<file path="src/rtl/scan_pkg.sv">
// Shared types and constants for the scan chain sequencer.
// Optional feature macro used across this slice: SCAN_CTRL_PARITY_EN.
package scan_pkg;

    // Sequencer phases: accept a command, shift the pattern in, clock the
    // chain functionally, shift the result out, hand the result back.
    typedef enum logic [2:0] {
        IDLE   = 3'd0,
        LOAD   = 3'd1,
        RUN    = 3'd2,
        UNLOAD = 3'd3,
        RESP   = 3'd4
    } scan_ctrl_state_t;

    // Default geometry of the attached chain and of the run-count field.
    localparam int SCAN_CHAIN_LEN = 8;
    localparam int SCAN_RUN_W     = 8;

    // Width of a counter that must hold the values 0..chain_len.
    function automatic int scan_cnt_w(input int chain_len);
        return $clog2(chain_len + 1);
    endfunction

    // Bit counter width for the default chain.
    localparam int SCAN_BIT_CNT_W = $clog2(SCAN_CHAIN_LEN + 1);

    // Functional shift direction as presented on the chain's shift pin.
    localparam logic DIR_LEFT  = 1'b1;  // left, zero fill
    localparam logic DIR_RIGHT = 1'b0;  // right, one fill

endpackage : scan_pkg

</file>
<file path="src/rtl/scan_ctrl_if.sv">
// Command/response bus between the test/config master and scan_ctrl.
// With SCAN_CTRL_PARITY_EN defined the response also carries rsp_parity.
interface scan_ctrl_if #(
    parameter int CHAIN_LEN = scan_pkg::SCAN_CHAIN_LEN,
    parameter int RUN_W     = scan_pkg::SCAN_RUN_W
);

    // Command channel: pattern, functional cycle count, run direction.
    logic                 cmd_valid;
    logic                 cmd_ready;
    logic [CHAIN_LEN-1:0] cmd_data;
    logic [RUN_W-1:0]     cmd_run;
    logic                 cmd_dir;

    // Response channel: chain contents after the run.
    logic                 rsp_valid;
    logic                 rsp_ready;
    logic [CHAIN_LEN-1:0] rsp_data;
`ifdef SCAN_CTRL_PARITY_EN
    logic                 rsp_parity;
`endif

    // The test/config master issues commands and consumes responses.
    modport master (
        output cmd_valid, cmd_data, cmd_run, cmd_dir, rsp_ready,
        input  cmd_ready, rsp_valid, rsp_data
`ifdef SCAN_CTRL_PARITY_EN
        , input rsp_parity
`endif
    );

    // The sequencer accepts commands and produces responses.
    modport slave (
        input  cmd_valid, cmd_data, cmd_run, cmd_dir, rsp_ready,
        output cmd_ready, rsp_valid, rsp_data
`ifdef SCAN_CTRL_PARITY_EN
        , output rsp_parity
`endif
    );

endinterface : scan_ctrl_if

</file>
<file path="src/rtl/scan_ctrl_shifter.sv">
// Serial datapath of the sequencer: a parallel-load/serial-out register that
// feeds the chain's scan_in, a serial-in/parallel-out register that collects
// the chain's scan_out, and the shared bit counter that sizes both phases.
// With SCAN_CTRL_PARITY_EN defined a running parity of the captured bits is kept.
module scan_ctrl_shifter
    import scan_pkg::*;
#(
    parameter int CHAIN_LEN = SCAN_CHAIN_LEN
) (
    input  logic                 clk,
    input  logic                 reset,
    input  logic                 load_i,       // parallel load of a new pattern
    input  logic                 shift_out_i,  // one serial bit towards the chain
    input  logic                 capture_i,    // one serial bit from the chain
    input  logic [CHAIN_LEN-1:0] pdata_i,
    input  logic                 sin_i,
    output logic                 sout_o,
    output logic [CHAIN_LEN-1:0] cap_data_o,
    output logic                 last_o        // final bit of a LOAD/UNLOAD phase
`ifdef SCAN_CTRL_PARITY_EN
    ,
    output logic                 parity_o
`endif
);

    localparam int CNT_W = scan_cnt_w(CHAIN_LEN);

    logic [CHAIN_LEN-1:0] ld_q, ld_d;
    logic [CHAIN_LEN-1:0] cap_q, cap_d;
    logic [CNT_W-1:0]     cnt_q, cnt_d;

    assign last_o     = (cnt_q == CNT_W'(CHAIN_LEN - 1));
    assign sout_o     = ld_q[CHAIN_LEN-1];
    assign cap_data_o = cap_q;

    // Next-state of the load shifter, capture shifter and bit counter.
    always_comb begin
        // NOTE: every signal gets a default before any branch so no path
        // leaves it unassigned, which would otherwise infer a latch.
        ld_d  = ld_q;
        cap_d = cap_q;
        cnt_d = cnt_q;
        if (load_i) begin
            ld_d = pdata_i;
        end else if (shift_out_i) begin
            ld_d = {ld_q[CHAIN_LEN-2:0], 1'b0};
        end
        if (capture_i) begin
            cap_d = {cap_q[CHAIN_LEN-2:0], sin_i};
        end
        if (shift_out_i || capture_i) begin
            // Each phase is exactly CHAIN_LEN bits, so wrapping on the last
            // bit leaves the counter at 0 for the next phase.
            cnt_d = last_o ? '0 : cnt_q + CNT_W'(1);
        end
    end

    // Datapath registers, cleared by the shared chain reset.
    always_ff @(posedge clk or negedge reset) begin
        // NOTE: sequential state is updated with non-blocking assignments so
        // every flop samples the pre-edge values of its inputs.
        if (!reset) begin
            ld_q  <= '0;
            cap_q <= '0;
            cnt_q <= '0;
        end else begin
            ld_q  <= ld_d;
            cap_q <= cap_d;
            cnt_q <= cnt_d;
        end
    end

`ifdef SCAN_CTRL_PARITY_EN
    logic par_q, par_d;

    assign parity_o = par_q;

    // Running parity: cleared with each new command, toggled by captured ones.
    always_comb begin
        par_d = par_q;
        if (load_i) begin
            par_d = 1'b0;
        end else if (capture_i) begin
            par_d = par_q ^ sin_i;
        end
    end

    // Parity register.
    always_ff @(posedge clk or negedge reset) begin
        if (!reset) begin
            par_q <= 1'b0;
        end else begin
            par_q <= par_d;
        end
    end
`endif

endmodule : scan_ctrl_shifter

</file>
<file path="src/rtl/scan_ctrl.sv">
// Scan chain sequencer: takes a command (pattern, run count, direction),
// serially loads the chain, clocks it functionally, unloads it and returns
// the result. All chain controls are Moore outputs of the current phase.
// Optional feature macro: SCAN_CTRL_PARITY_EN (adds rsp_parity on the bus).
module scan_ctrl
    import scan_pkg::*;
#(
    parameter int CHAIN_LEN = SCAN_CHAIN_LEN,
    parameter int RUN_W     = SCAN_RUN_W
) (
    input  logic       clk,
    input  logic       reset,
    scan_ctrl_if.slave bus,
    output logic       scan_en,
    output logic       scan_in,
    output logic       enable,
    output logic       shift,
    input  logic       scan_out
);

    scan_ctrl_state_t state_q, state_d;

    logic [RUN_W-1:0]     run_q, run_d;
    logic                 dir_q, dir_d;
    logic                 cmd_ready_q;
    logic                 cmd_fire;
    logic                 rsp_valid;
    logic                 sout;
    logic                 last_bit;
    logic [CHAIN_LEN-1:0] cap_data;

    // Commands are only taken in IDLE; cmd_* is ignored everywhere else.
    assign cmd_fire      = bus.cmd_valid && cmd_ready_q;
    assign bus.cmd_ready = cmd_ready_q;
    assign bus.rsp_valid = rsp_valid;
    assign bus.rsp_data  = cap_data;

    scan_ctrl_shifter #(
        .CHAIN_LEN (CHAIN_LEN)
    ) u_shifter (
        .clk         (clk),
        .reset       (reset),
        .load_i      (cmd_fire),
        .shift_out_i (state_q == LOAD),
        .capture_i   (state_q == UNLOAD),
        .pdata_i     (bus.cmd_data),
        .sin_i       (scan_out),
        .sout_o      (sout),
        .cap_data_o  (cap_data),
        .last_o      (last_bit)
`ifdef SCAN_CTRL_PARITY_EN
        ,
        .parity_o    (bus.rsp_parity)
`endif
    );

    // State register plus command fields latched at the handshake.
    always_ff @(posedge clk or negedge reset) begin
        if (!reset) begin
            state_q     <= IDLE;
            run_q       <= '0;
            dir_q       <= 1'b0;
            cmd_ready_q <= 1'b0;
        end else begin
            state_q     <= state_d;
            run_q       <= run_d;
            dir_q       <= dir_d;
            // Ready is held low during reset and follows IDLE afterwards, so
            // it reasserts the cycle after a response handshake.
            cmd_ready_q <= (state_d == IDLE);
        end
    end

    // Phase sequencing and run counter update.
    always_comb begin
        state_d = state_q;
        run_d   = run_q;
        dir_d   = dir_q;
        case (state_q)
            IDLE: begin
                if (cmd_fire) begin
                    run_d   = bus.cmd_run;
                    dir_d   = bus.cmd_dir;
                    state_d = LOAD;
                end
            end
            LOAD: begin
                if (last_bit) begin
                    state_d = (run_q != '0) ? RUN : UNLOAD;
                end
            end
            RUN: begin
                run_d = run_q - RUN_W'(1);
                if (run_q == RUN_W'(1)) begin
                    state_d = UNLOAD;
                end
            end
            UNLOAD: begin
                if (last_bit) begin
                    state_d = RESP;
                end
            end
            RESP: begin
                if (bus.rsp_ready) begin
                    state_d = IDLE;
                end
            end
            default: state_d = IDLE;
        endcase
    end

    // Moore outputs: chain controls and response valid from the current phase.
    always_comb begin
        scan_en   = 1'b0;
        scan_in   = 1'b0;
        enable    = 1'b0;
        shift     = 1'b0;
        rsp_valid = 1'b0;
        case (state_q)
            LOAD: begin
                scan_en = 1'b1;
                scan_in = sout;
            end
            RUN: begin
                enable = 1'b1;
                shift  = (dir_q == DIR_LEFT) ? DIR_LEFT : DIR_RIGHT;
            end
            UNLOAD: begin
                scan_en = 1'b1;
            end
            RESP: begin
                rsp_valid = 1'b1;
            end
            default: ;
        endcase
    end

endmodule : scan_ctrl

</file>
<file path="src/flat_wrapper.sv">
// flat-port wrapper written by rule: the top's interface ports become plain ports
module scan_ctrl_flat import scan_pkg::*;
#(
    parameter int CHAIN_LEN = SCAN_CHAIN_LEN,
    parameter int RUN_W     = SCAN_RUN_W
)
  (clk, reset, scan_en, scan_in, enable, shift, scan_out, bus_cmd_valid, bus_cmd_data, bus_cmd_run, bus_cmd_dir, bus_rsp_ready, bus_cmd_ready, bus_rsp_valid, bus_rsp_data);
  scan_ctrl_if #(.CHAIN_LEN(CHAIN_LEN), .RUN_W(RUN_W)) bus_i ();
  input  logic clk;
  input  logic reset;
  output logic scan_en;
  output logic scan_in;
  output logic enable;
  output logic shift;
  input  logic scan_out;
  input wire logic [$bits(bus_i.cmd_valid)-1:0] bus_cmd_valid;
  input wire logic [$bits(bus_i.cmd_data)-1:0] bus_cmd_data;
  input wire logic [$bits(bus_i.cmd_run)-1:0] bus_cmd_run;
  input wire logic [$bits(bus_i.cmd_dir)-1:0] bus_cmd_dir;
  input wire logic [$bits(bus_i.rsp_ready)-1:0] bus_rsp_ready;
  output wire logic [$bits(bus_i.cmd_ready)-1:0] bus_cmd_ready;
  output wire logic [$bits(bus_i.rsp_valid)-1:0] bus_rsp_valid;
  output wire logic [$bits(bus_i.rsp_data)-1:0] bus_rsp_data;
  assign bus_i.cmd_valid = bus_cmd_valid;
  assign bus_i.cmd_data = bus_cmd_data;
  assign bus_i.cmd_run = bus_cmd_run;
  assign bus_i.cmd_dir = bus_cmd_dir;
  assign bus_i.rsp_ready = bus_rsp_ready;
  assign bus_cmd_ready = bus_i.cmd_ready;
  assign bus_rsp_valid = bus_i.rsp_valid;
  assign bus_rsp_data = bus_i.rsp_data;
  scan_ctrl #(.CHAIN_LEN(CHAIN_LEN), .RUN_W(RUN_W)) u_core (.clk(clk), .reset(reset), .bus(bus_i), .scan_en(scan_en), .scan_in(scan_in), .enable(enable), .shift(shift), .scan_out(scan_out));
endmodule
</file>
<file path="config.mk">
export PLATFORM = ihp-sg13g2
export DESIGN_NAME = scan_ctrl_flat
export DESIGN_NICKNAME = d
export VERILOG_FILES = /design/src/rtl/scan_pkg.sv /design/src/rtl/scan_ctrl_if.sv /design/src/rtl/scan_ctrl_shifter.sv /design/src/rtl/scan_ctrl.sv /design/src/flat_wrapper.sv
export SDC_FILE = /design/constraint.sdc
export NUM_CORES = 1
export LEC_CHECK = 0
export BUFFER_PORTS_ARGS = -buffer_cell sg13g2_buf_2
export CAP_MARGIN = 20
export CORE_MARGIN = 17
export CORE_UTILIZATION = 45
export CTS_CLUSTER_SIZE = 4
export DETAILED_ROUTE_END_ITERATION = 16
export GPL_TIMING_DRIVEN = 0
export PLACE_DENSITY = 0.73
export SETUP_SLACK_MARGIN = 0.15
export SLEW_MARGIN = 20
export SYNTH_ARGS = -nofsm -noshare
export SYNTH_HDL_FRONTEND = slang
export SYNTH_SLANG_ARGS = --single-unit
export TNS_END_PERCENT = 20
</file>
<file path="constraint.sdc">
create_clock -name clk -period 2.7 [get_ports clk]
set_input_delay 0.54 -clock clk [delete_from_list [all_inputs] [get_ports clk]]
set_output_delay 0.54 -clock clk [all_outputs]
set_load 0.1 [all_outputs]
</file>
---- Word-level counts from Yosys, hierarchy flattened ----
Cells that the tools add are included.
cells by class
  add/subtract/negate cells ............... 2
  reductions and logical operators ........ 10
  multiplexer cells ....................... 18
  equal/unequal tests ..................... 7
operator list
  operator                                                                  count
  8-bit 2-to-1 mux                                                          3
  8-bit one-hot mux with 2 select lines                                     1
  3-bit 2-to-1 mux                                                          5
  3-bit one-hot mux with 5 select lines                                     1
  8-bit by 1-bit equality test with 1-bit output (second input constant)    1
  8-bit nonzero test                                                        1
  8-bit by 1-bit subtractor with 8-bit output (second input constant)       1
  1-bit 2-to-1 mux                                                          7
  3-bit by 2-bit equality test with 1-bit output (second input constant)    2
  3-bit zero test                                                           2
  4-bit by 1-bit adder with 4-bit output (second input constant)            1
  4-bit by 3-bit equality test with 1-bit output (second input constant)    1
  4-bit 2-to-1 mux                                                          1
  2-bit AND reduction                                                       2
  2-bit nonzero test                                                        2
  3-bit by 1-bit equality test with 1-bit output (second input constant)    1
  3-bit equality test (second input constant)                               1
  2-bit by 1-bit inequality test with 1-bit output (second input constant)  1
  2-bit OR reduction                                                        1
  1-bit logical AND                                                         1
  1-bit logical OR                                                          1
word-level totals
  register bits after elaboration ......... 33
  output and inout bits ................... 14
  logic and storage cells ................. 44

---- Logic depth before layout (Yosys ltp) ----
Gate-level depths: netlist of the first run.
  depth after elaboration ................. 5
  mapped depth ............................ 6

---- Hierarchy ----
From an unflattened synthesis of the first run, not the netlist that was laid out.
unflattened totals
  cells, all modules ...................... 173
  area total of the unflattened synthesis .. 3189.5 sq um
modules (own cells, without submodules)
  module             cells an instance  instances  area an instance (sq um)
  scan_ctrl_shifter  73                 1          1642.0
  scan_ctrl          100                1          1547.5

---- Worst setup path before layout of the first run ----
OpenSTA, ideal clock, no wires.
  kind .................................... register -> output
  start point ............................. register u_core.state_q[2]
  end point ............................... output shift
  setup slack ............................. 0.542 ns
  path buffers ............................ 2
  arrival time ............................ 1.618 ns
  cell stages (with the launch flop) ...... 6
  path through ............................ dfrbpq_1 -> buf_8 -> or2_1 -> buf_2 -> nor2_1 -> and2_1
on the way
  cells in the longest elaborated chain, start to end .. 2
ends and longest elaborated chain
  element                                         line                text
  from (decl)                                     scan_ctrl.sv:21     scan_ctrl_state_t state_q, state_d;
  from (signal assigned)                          scan_ctrl.sv:65     state_q <= state_d;
  3-bit by 2-bit equality test with 1-bit output  scan_ctrl.sv:119    case (state_q)
  1-bit 2-to-1 mux                                scan_ctrl.sv:119
  to (decl)                                       flat_wrapper.sv:14  output logic shift;
No other way between the ends.

---- Final worst setup path of the first run ----
  start point ............................. register u_core.state_q[0]
  end point ............................... output scan_in
on the way
  cells in the longest elaborated chain, start to end .. 2
ends and longest elaborated chain
  element                                         line                text
  3-bit by 1-bit equality test with 1-bit output  scan_ctrl.sv:119
  1-bit 2-to-1 mux                                scan_ctrl.sv:119
  to (decl)                                       flat_wrapper.sv:12  output logic scan_in;
No other way between the ends.

==> impl_metrics.tcl, run 1 <==
set metrics [dict create \
    layout_commonest_cell "buf_2" \
    crit_fanout 8 \
    placed_cells 212 \
    syn2layout_area_growth_pct 18.7 \
    drt_iter0_markers 119 \
    synth_area_sq_um 3110 \
    final_area_sq_um 3690 \
    path_common_cell "and2_1" \
    required_ns 2.16 \
    r2r_start "u_core.state_q[0]$_DFF_PN0_" \
    setup_viol 0 \
    nWellTaps 0 \
    drv_cap 0 \
    drive_above_1_share_pct 22.8 \
    cts_root_buf "buf_4" \
    antenna_found_initial 0 \
    critical_path_arrival_ns 1.48 \
    synth-main-ff-cell "dfrbpq_1" \
    hold_violations 0 \
    clk_latency_ns 0.22 \
    timing.rr.end "u_core.u_shifter.ld_q[3]$_DFFE_PN0P_" \
    layoutNonFillerInstCount 228 \
    critPathMaxStageDelay_ns 0.26 \
    vias_per_cell 6.10 \
    start_kind "flip-flop" \
    yosysWarnings 1 \
    tns_ns 0 \
    grt_max_degree 9 \
    cts_sinks 33 \
    synth_cell_types 29 \
    wl_metal4_um 77 \
    topRoutingLayerUsed "Metal5" \
    grt-ovfl-total 0 \
    insertedDiodeCount 0 \
    drc_errors 0 \
    antenna_left 0 \
    irDropWorstVdd_mv 6.46 \
    fmax_mhz 496 \
    powerDensity_nw_per_um2 644 \
    final_net_count 245 \
    coreArea_sq_um 6550 \
    timing.slew.headroom_pct 87.2 \
    first_global_vias 1508 \
    hold_path_class "flip-flop to flip-flop" \
    end_kind "primary output" \
    yosys_register_bits 33 \
    grt_pass1_wl_mm 9.44 \
    finalCritPeriodShare_pct 74.6 \
    routed_wl_mm 5.68 \
    portBuffers 35 \
    p_leak_nw 199 \
    fill_cells 362 \
    start_util_pct 47.5 \
    min_period_ns 2.02 \
    cts_buffer_depth 2 \
    metal2Wirelength_mm 3.05 \
    hold_depth 1 \
    place_area_sq_um 3520 \
    rsz0062_at_grt "no" \
    metal3_length_mm 2.54 \
    rrSetupSlack_ns 1.35 \
    wl_per_cell_um 24.9 \
    cp-startpoint "u_core.state_q[0]$_DFF_PN0_" \
    cts_tree "done" \
    netlist_instances 164 \
    drtPass1Iterations 4 \
    post-dp-hpwl_mm 4.30 \
    numCtsBuffers 9 \
    clock_skew_ns 0.0102 \
    avgSynthCellArea_sq_um 19.0 \
    grt_use_total_pct 6.23 \
    criticalPathCategory "flip-flop to primary output" \
    cts.hold.buffers_added 0 \
    dieArea_sq_um 13700 \
    post_cts_resized 0 \
    cts_setup_buffers 0 \
    clkSlewWorstSetupHoldPaths_ns 0.04 \
    layout_common_cells "buf_2 (38), dfrbpq_1 (33), mux2_1 (24)" \
    syn_nets 186 \
    htreeDepth 3 \
    tightest_slew_ns 0.322 \
    yosysSeqAreaShare_pct 52.0 \
    crit_slowest_cell "dfrbpq_1" \
    die_h_um 117 \
    gp_congestion 0.486 \
    slew_violations 0 \
    hold_end "u_core.u_shifter.cnt_q[3]$_DFFE_PN0P_" \
    worst_r2r_path_depth 6 \
    crit_chain "nor2b_2 -> and2_1 -> buf_8 -> buf_1 -> and2_1 -> buf_2" \
    io_pins 36 \
    hp-start "u_core.u_shifter.cnt_q[3]$_DFFE_PN0P_" \
    status "completed" \
    drv_fanout 0 \
    num_rows 21 \
    via_count 1390 \
    die_w_um 117 \
]
-- through the flow --
step                utilization (%)  hold slack (ns)  setup slack (ns)  power, W
finish                         56.3            0.275             0.685   0.00238
global route                   56.3            0.294             0.548   0.00251
CTS                            56.3            0.278             0.644   0.00239
detailed placement             53.8            0.267             0.902   0.00213
global placement               52.3            0.264              1.13   0.00209
floorplan                         -            0.254             0.542   0.00190
-- layout make-up --
| type | instances | area (sq um) | area share [%] |
|---|---|---|---|
| Buffer | 10 | 118 | 3.19 |
| Timing Repair Buffer | 48 | 412 | 11.2 |
| Clock inverter | 7 | 38.1 | 1.03 |
| Inverter | 6 | 32.7 | 0.885 |
| Clock buffer | 9 | 131 | 3.54 |
| Sequential cell | 33 | 1620 | 43.8 |
| Multi-Input combinational cell | 115 | 1340 | 36.4 |
-- where the power goes --
group          internal [W]  switching (W)  total [W]
clock network      0.000130       0.000122   0.000252
logic              0.000403       0.000615    0.00102
registers          0.000989       0.000118    0.00111
-- cells by family after synthesis --
| group | share of synthesized area (%) |
|---|---|
| mux | 14.0 |
| simple gates | 18.5 |
| flops | 52.0 |
| compound gates | 8.80 |
| buf+inv | 4.84 |
| xor+xnor | 1.87 |
-- worst max-delay path by stage --
stage / to / slack, ns / cells past startpoint
2_1_floorplan: shift / 0.54 / 5
3_3_place_gp: scan_in / 1.13 / 5
3_5_place_dp: scan_in / 0.90 / 6
4_1_cts: scan_in / 0.64 / 6
5_1_grt: scan_in / 0.55 / 6
6_report: scan_in / 0.68 / 6
-- synth_stat cells (4+ instances only) --
cell	count	area [sq um]
buf_1	4	29.0
nand3_1	6	54.4
a22oi_1	6	65.1
inv_1	6	32.7
nand4_1	4	43.5
dfrbpq_1	33	1620
a21oi_1	6	54.4
nand2_1	8	58.1
nor3_1	6	54.4
nor2_1	8	58.1
mux2_1	24	435
and2_1	9	81.6
o21ai_1	8	72.6
nor4_1	8	87.1
-- routing by layer --
layer   vias up  track usage [%]
Metal1      747                -
Metal2      624             15.4
Metal3       16             10.2
Metal4        3           0.0346
Metal5        -                0
-- state kept, by name (all words and copies together), names as in the netlist --
register                     cells
u_core.run_q                     8
u_core.u_shifter.cap_data_o      8
u_core.u_shifter.ld_q            8
u_core.u_shifter.cnt_q           4
u_core.state_q                   3
u_core.bus.cmd_ready             1
u_core.dir_q                     1
-- critical path, delay by kind of cell (launching register included) --
kind	cells	cell delay, ns
simple gates	3	0.53
buf+inv	3	0.47
flops	1	0.26
(Power assumes the default switching activity.)
==> run 2: changes to the inputs <==
==> constraint.sdc (replaced) <==
create_clock -name clk -period 2.1 [get_ports clk]
set_input_delay 0.42 -clock clk [delete_from_list [all_inputs] [get_ports clk]]
set_output_delay 0.42 -clock clk [all_outputs]
set_load 0.1 [all_outputs]
==> run 2 against run 1 <==
Cell area grew 0.69%. Clock power increased by 28%. Sequential power rose by 28%. Global-route usage decreased by 0.36 points. Hold slack gained 0.0025 ns. First-iteration DRC count is 27% lower. Critical path depth unchanged. Largest power group unchanged.
==> impl_metrics.tcl, run 2 (synthesis gave the netlist of run 1 again) <==
set metrics [dict create \
    status "completed" \
    htreeDepth 3 \
    rsz0062_at_grt "no" \
    start_util_pct 47.5 \
    finalCritPeriodShare_pct 84.7 \
    worst_slack_ns 0.321 \
    p_leak_nw 199 \
    cts_tree "done" \
    grt_most_used_layer "Metal2" \
    insertedDiodeCount 0 \
    grt_pass1_wl_mm 8.94 \
    post-dp-hpwl_mm 4.17 \
    vias_per_cell 6.04 \
    pre_cts_ws_ns 0.441 \
    antenna_found_initial 0 \
    tns_ns 0 \
    grt_use_total_pct 5.87 \
    drc_errors 0 \
    cp-startpoint "u_core.state_q[0]$_DFF_PN0_" \
    crit_slowest_cell "dfrbpq_1" \
    first_global_vias 1439 \
    slew_violations 0 \
    drive_above_1_share_pct 22.9 \
    r2r_start "u_core.state_q[0]$_DFF_PN0_" \
    use_metal3_pct 9.35 \
    drtPass1Iterations 4 \
    start_kind "flip-flop" \
    portBuffers 35 \
    end_kind "primary output" \
    layout_common_cells "buf_2 (38), dfrbpq_1 (33), mux2_1 (24)" \
    cts_sinks 33 \
    dieArea_sq_um 13700 \
    rrSetupSlack_ns 0.85 \
    crit_fanout 8 \
    layout_commonest_cell "buf_2" \
    required_ns 1.68 \
    hold_depth 1 \
    drv_fanout 0 \
    via_count 1395 \
    fill_cells 347 \
    die_h_um 117 \
    irDropWorstVdd_mv 6.60 \
    clkSlewWorstSetupHoldPaths_ns 0.04 \
    coreArea_sq_um 6550 \
    path_common_cell "and2_1" \
    grt_use_metal4_pct 0 \
    hold_end "u_core.u_shifter.cnt_q[3]$_DFFE_PN0P_" \
    grt_max_degree 9 \
    min_period_ns 1.78 \
    tightest_slew_ns 0.309 \
    cp_top_family "buffers and inverters" \
    cts.hold.buffers_added 0 \
    io_pins 36 \
    hold_path_class "flip-flop to flip-flop" \
    layoutNonFillerInstCount 231 \
    drv_cap 0 \
    clk_latency_ns 0.22 \
    grt-ovfl-total 0 \
    clock_skew_ns 0.00794 \
    powerDensity_nw_per_um2 825 \
    worst_r2r_path_depth 6 \
    final_net_count 248 \
    nWellTaps 0 \
    critical_path_arrival_ns 1.36 \
    antenna_left 0 \
    post_cts_resized 0 \
    use_metal2_pct 14.8 \
    drt_iter0_markers 87 \
    num_rows 21 \
    hp-start "u_core.u_shifter.cnt_q[3]$_DFFE_PN0P_" \
    criticalPathCategory "flip-flop to primary output" \
    crit_chain "nor2b_2 -> and2_1 -> buf_8 -> buf_1 -> and2_1 -> buf_2" \
    power_w 0.00307 \
    placed_cells 213 \
    hold_violations 0 \
    fmax_mhz 562 \
    setup_viol 0 \
    die_w_um 117 \
    timing.slew.headroom_pct 87.7 \
    gp_congestion 0.485 \
    critPathMaxStageDelay_ns 0.26 \
    final_util_pct 56.7 \
    numCtsBuffers 9 \
    routed_wl_mm 5.56 \
    syn2layout_area_growth_pct 19.5 \
    path_buf_inv 3 \
    timing.rr.end "u_core.u_shifter.ld_q[3]$_DFFE_PN0P_" \
    cts_buffer_depth 2 \
    wl_per_cell_um 24.1 \
    cts_root_buf "buf_4" \
]
-- run 2: changes by cell type in the layout (fill, tap and decap cells not counted) --
cell / delta
buf_1: +3
nor2_2: +1
nor2_1: -1
-- run 2: final cells by class --
cell class	instances	area [sq um]	share of cell area (%)
sequential	33	1620	43.5
clock inverter	7	38.1	1.02
multi-input combinational	115	1350	36.3
timing repair buffer	51	434	11.7
inverter	6	32.7	0.878
clock buffer	9	131	3.51
buffer	10	118	3.17
-- run 2: where the power goes --
group | internal, W | switching [W]
Clock | 0.000167 | 0.000155
Combinational | 0.000525 | 0.000799
Sequential | 0.00127 | 0.000151
Total | 0.00196 | 0.00110
-- run 2: how the worst max path moves through the flow --
| stage | end | slack, ns | depth (start not counted) |
|---|---|---|---|
| after floorplan | scan_in | 0.34 | 4 |
| final | scan_in | 0.32 | 6 |
| after global routing | scan_in | 0.21 | 6 |
| after detailed placement | scan_in | 0.44 | 6 |
| after CTS | scan_in | 0.19 | 6 |
| after global placement | scan_in | 0.66 | 5 |
-- run 2: what timing repair did --
item / in CTS / in global routing
endpoints found under the hold margin: 0 / 0
setup endpoints to repair: 0 / 1
setup buffers: 0 / 2
-- run 2: stage by stage --
stage	instance area, sq um	hold WS (ns)
2_1_floorplan	3120	0.254
3_3_place_gp	3430	0.264
3_5_place_dp	3530	0.266
4_1_cts	3700	0.278
5_1_grt	3720	0.300
6_report	3720	0.278
-- run 2: routing by layer --
metal | vias to the layer above | share of wire [%] | wire length, um
Metal3 | 26 | 46 | 2580
Metal1 | 746 | - | -
Metal4 | 0 | 2.9 | 160
Metal5 | - | 0 | 0
Metal2 | 623 | 51 | 2820
==> run 3: changes to the inputs <==
--- a/config.mk
+++ b/config.mk
@@ -12,7 +12,7 @@
 export CTS_CLUSTER_SIZE = 4
 export DETAILED_ROUTE_END_ITERATION = 16
 export GPL_TIMING_DRIVEN = 0
-export PLACE_DENSITY = 0.73
+export PLACE_DENSITY = 0.76
 export SETUP_SLACK_MARGIN = 0.15
 export SLEW_MARGIN = 20
 export SYNTH_ARGS = -nofsm -noshare
==> constraint.sdc (replaced) <==
create_clock -name clk -period 1.5 [get_ports clk]
set_input_delay 0.3 -clock clk [delete_from_list [all_inputs] [get_ports clk]]
set_output_delay 0.3 -clock clk [all_outputs]
set_load 0.1 [all_outputs]
==> run 3 against run 2 <==
Register-to-register slack worse by 0.52 ns. Hold slack worse by 0.043 ns. Worst setup slack worse by 0.18 ns. Global-route usage up 0.25 points. Final cell count up 4.3%. Critical path type unchanged. Highest routed layer unchanged.
==> impl_metrics.tcl, run 3 (synthesis gave the netlist of run 1 again) <==
set metrics [dict create \
    start_util_pct 47.5 \
    io_pins 36 \
    criticalPathCategory "flip-flop to primary output" \
    portBuffers 35 \
    post-dp-hpwl_mm 4.23 \
    grt_pass1_wl_mm 9.20 \
    syn2layout_area_growth_pct 24.5 \
    gp_congestion 0.486 \
    grt_use_total_pct 6.12 \
    routed_wl_mm 5.80 \
    grt-ovfl-total 0 \
    cp_top_family "buffers and inverters" \
    path_common_cell "buf_2" \
    cts_buffer_depth 2 \
    hp-start "bus_cmd_data[0]" \
    nWellTaps 0 \
    via_count 1435 \
    tightest_slew_ns 0.308 \
    cts_sinks 33 \
    timing.slew.headroom_pct 87.7 \
    num_rows 21 \
    htreeDepth 3 \
    drt_iter0_markers 91 \
    vias_per_cell 5.95 \
    die_h_um 117 \
    layout_common_cells "buf_2 (35), dfrbpq_1 (31), buf_1 (27)" \
    min_period_ns 1.35 \
    rsz0062_at_grt "yes" \
    die_w_um 117 \
    hold_violations 0 \
    antenna_found_initial 0 \
    layout_commonest_cell "buf_2" \
    wl_per_cell_um 24.0 \
    path_buf_inv 3 \
    metal2Wirelength_mm 3.08 \
    cts_root_buf "buf_4" \
    drv_cap 0 \
    start_kind "flip-flop" \
    powerDensity_nw_per_um2 1150 \
    r2r_start "u_core.state_q[1]$_DFF_PN0_" \
    status "completed" \
    worst_slack_ns 0.145 \
    finalCritPeriodShare_pct 90.3 \
    crit_fanout 8 \
    fmax_mhz 738 \
    cts.hold.buffers_added 0 \
    setup_viol 0 \
    grt_max_degree 9 \
    cp-startpoint "u_core.state_q[1]$_DFF_PN0_" \
    fill_cells 352 \
    dieArea_sq_um 13700 \
    irDropWorstVdd_mv 5.98 \
    metal3_length_mm 2.60 \
    drive_above_1_share_pct 24.5 \
    crit_chain "buf_2 -> buf_1 -> nor3_2 -> buf_2" \
    drc_errors 0 \
    topRoutingLayerUsed "Metal4" \
    p_leak_nw 191 \
    slew_violations 0 \
    coreArea_sq_um 6550 \
    drtPass1Iterations 4 \
    end_kind "primary output" \
    critPathMaxStageDelay_ns 0.25 \
    insertedDiodeCount 0 \
    pre_cts_ws_ns -0.0494 \
    clk_latency_ns 0.22 \
    drv_fanout 0 \
    final_net_count 258 \
    critical_path_arrival_ns 1.05 \
    wl_metal4_um 122 \
    final_util_pct 59.1 \
    numCtsBuffers 9 \
    required_ns 1.20 \
    first_global_vias 1473 \
    antenna_left 0 \
    clkSlewWorstSetupHoldPaths_ns 0.04 \
    clock_skew_ns 0.00450 \
    cts_tree "done" \
    hold_path_class "primary input to flip-flop" \
    crit_slowest_cell "buf_2" \
]
[run 3: what timing repair did]
action,in CTS,in global routing
gates resized for setup,13,2
setup buffers,5,7
pin swaps,4,3
endpoints found under the setup margin,9,5
[run 3: worst paths after layout]
check | depth (start not counted) | slack, ns | to
setup / recovery | 4 | 0.15 | bus_rsp_valid
setup reg to reg | 6 | 0.33 | u_core.run_q[6]$_DFFE_PN0P_
min in group asynchronous | 2 | 0.38 | u_core.u_shifter.cnt_q[2]$_DFFE_PN0P_
max in group asynchronous | 3 | 0.83 | u_core.u_shifter.ld_q[3]$_DFFE_PN0P_
hold reg to reg | 1 | 0.27 | u_core.u_shifter.cnt_q[3]$_DFFE_PN0P_
hold / removal | 3 | 0.23 | u_core.u_shifter.ld_q[0]$_DFFE_PN0P_
[run 3: per-layer routing]
metal	global-route usage, %	vias up
Metal1	-	773
Metal5	0	-
Metal3	9.72	29
Metal4	0	0
Metal2	15.5	633
[run 3: report_power, final]
group	switching, W	internal (W)
sequential	0.000209	0.00178
combinational	0.00116	0.000856
clock	0.000218	0.000233
[run 3: through the flow]
step	cell area [sq um]	TNS [ns]	power [W]	cells	hold slack, ns
after global placement	3440	0	0.00376	199	0.264
after CTS	3820	0	0.00442	234	0.229
after detailed placement	3540	-0.0494	0.00384	213	0.267
final	3880	0	0.00446	241	0.235
after global routing	3880	0	0.00471	241	0.220
after floorplan	3120	-0.225	0.00343	164	0.254
[run 3: worst register-to-register path: cells and delay by family (launching register included)]
kind	cells	stage delay, ns
buffers and inverters	4	0.59
AND/OR/NAND/NOR	2	0.22
flip-flops	1	0.21
[run 3: layout make-up]
class	count	area (sq um)	area share (%)
multi-input combinational	115	1360	35.0
inverter	6	32.7	0.843
clock buffer	9	131	3.37
clock inverter	7	38.1	0.983
timing repair buffer	61	581	15.0
buffer	10	118	3.04
sequential	33	1620	41.8
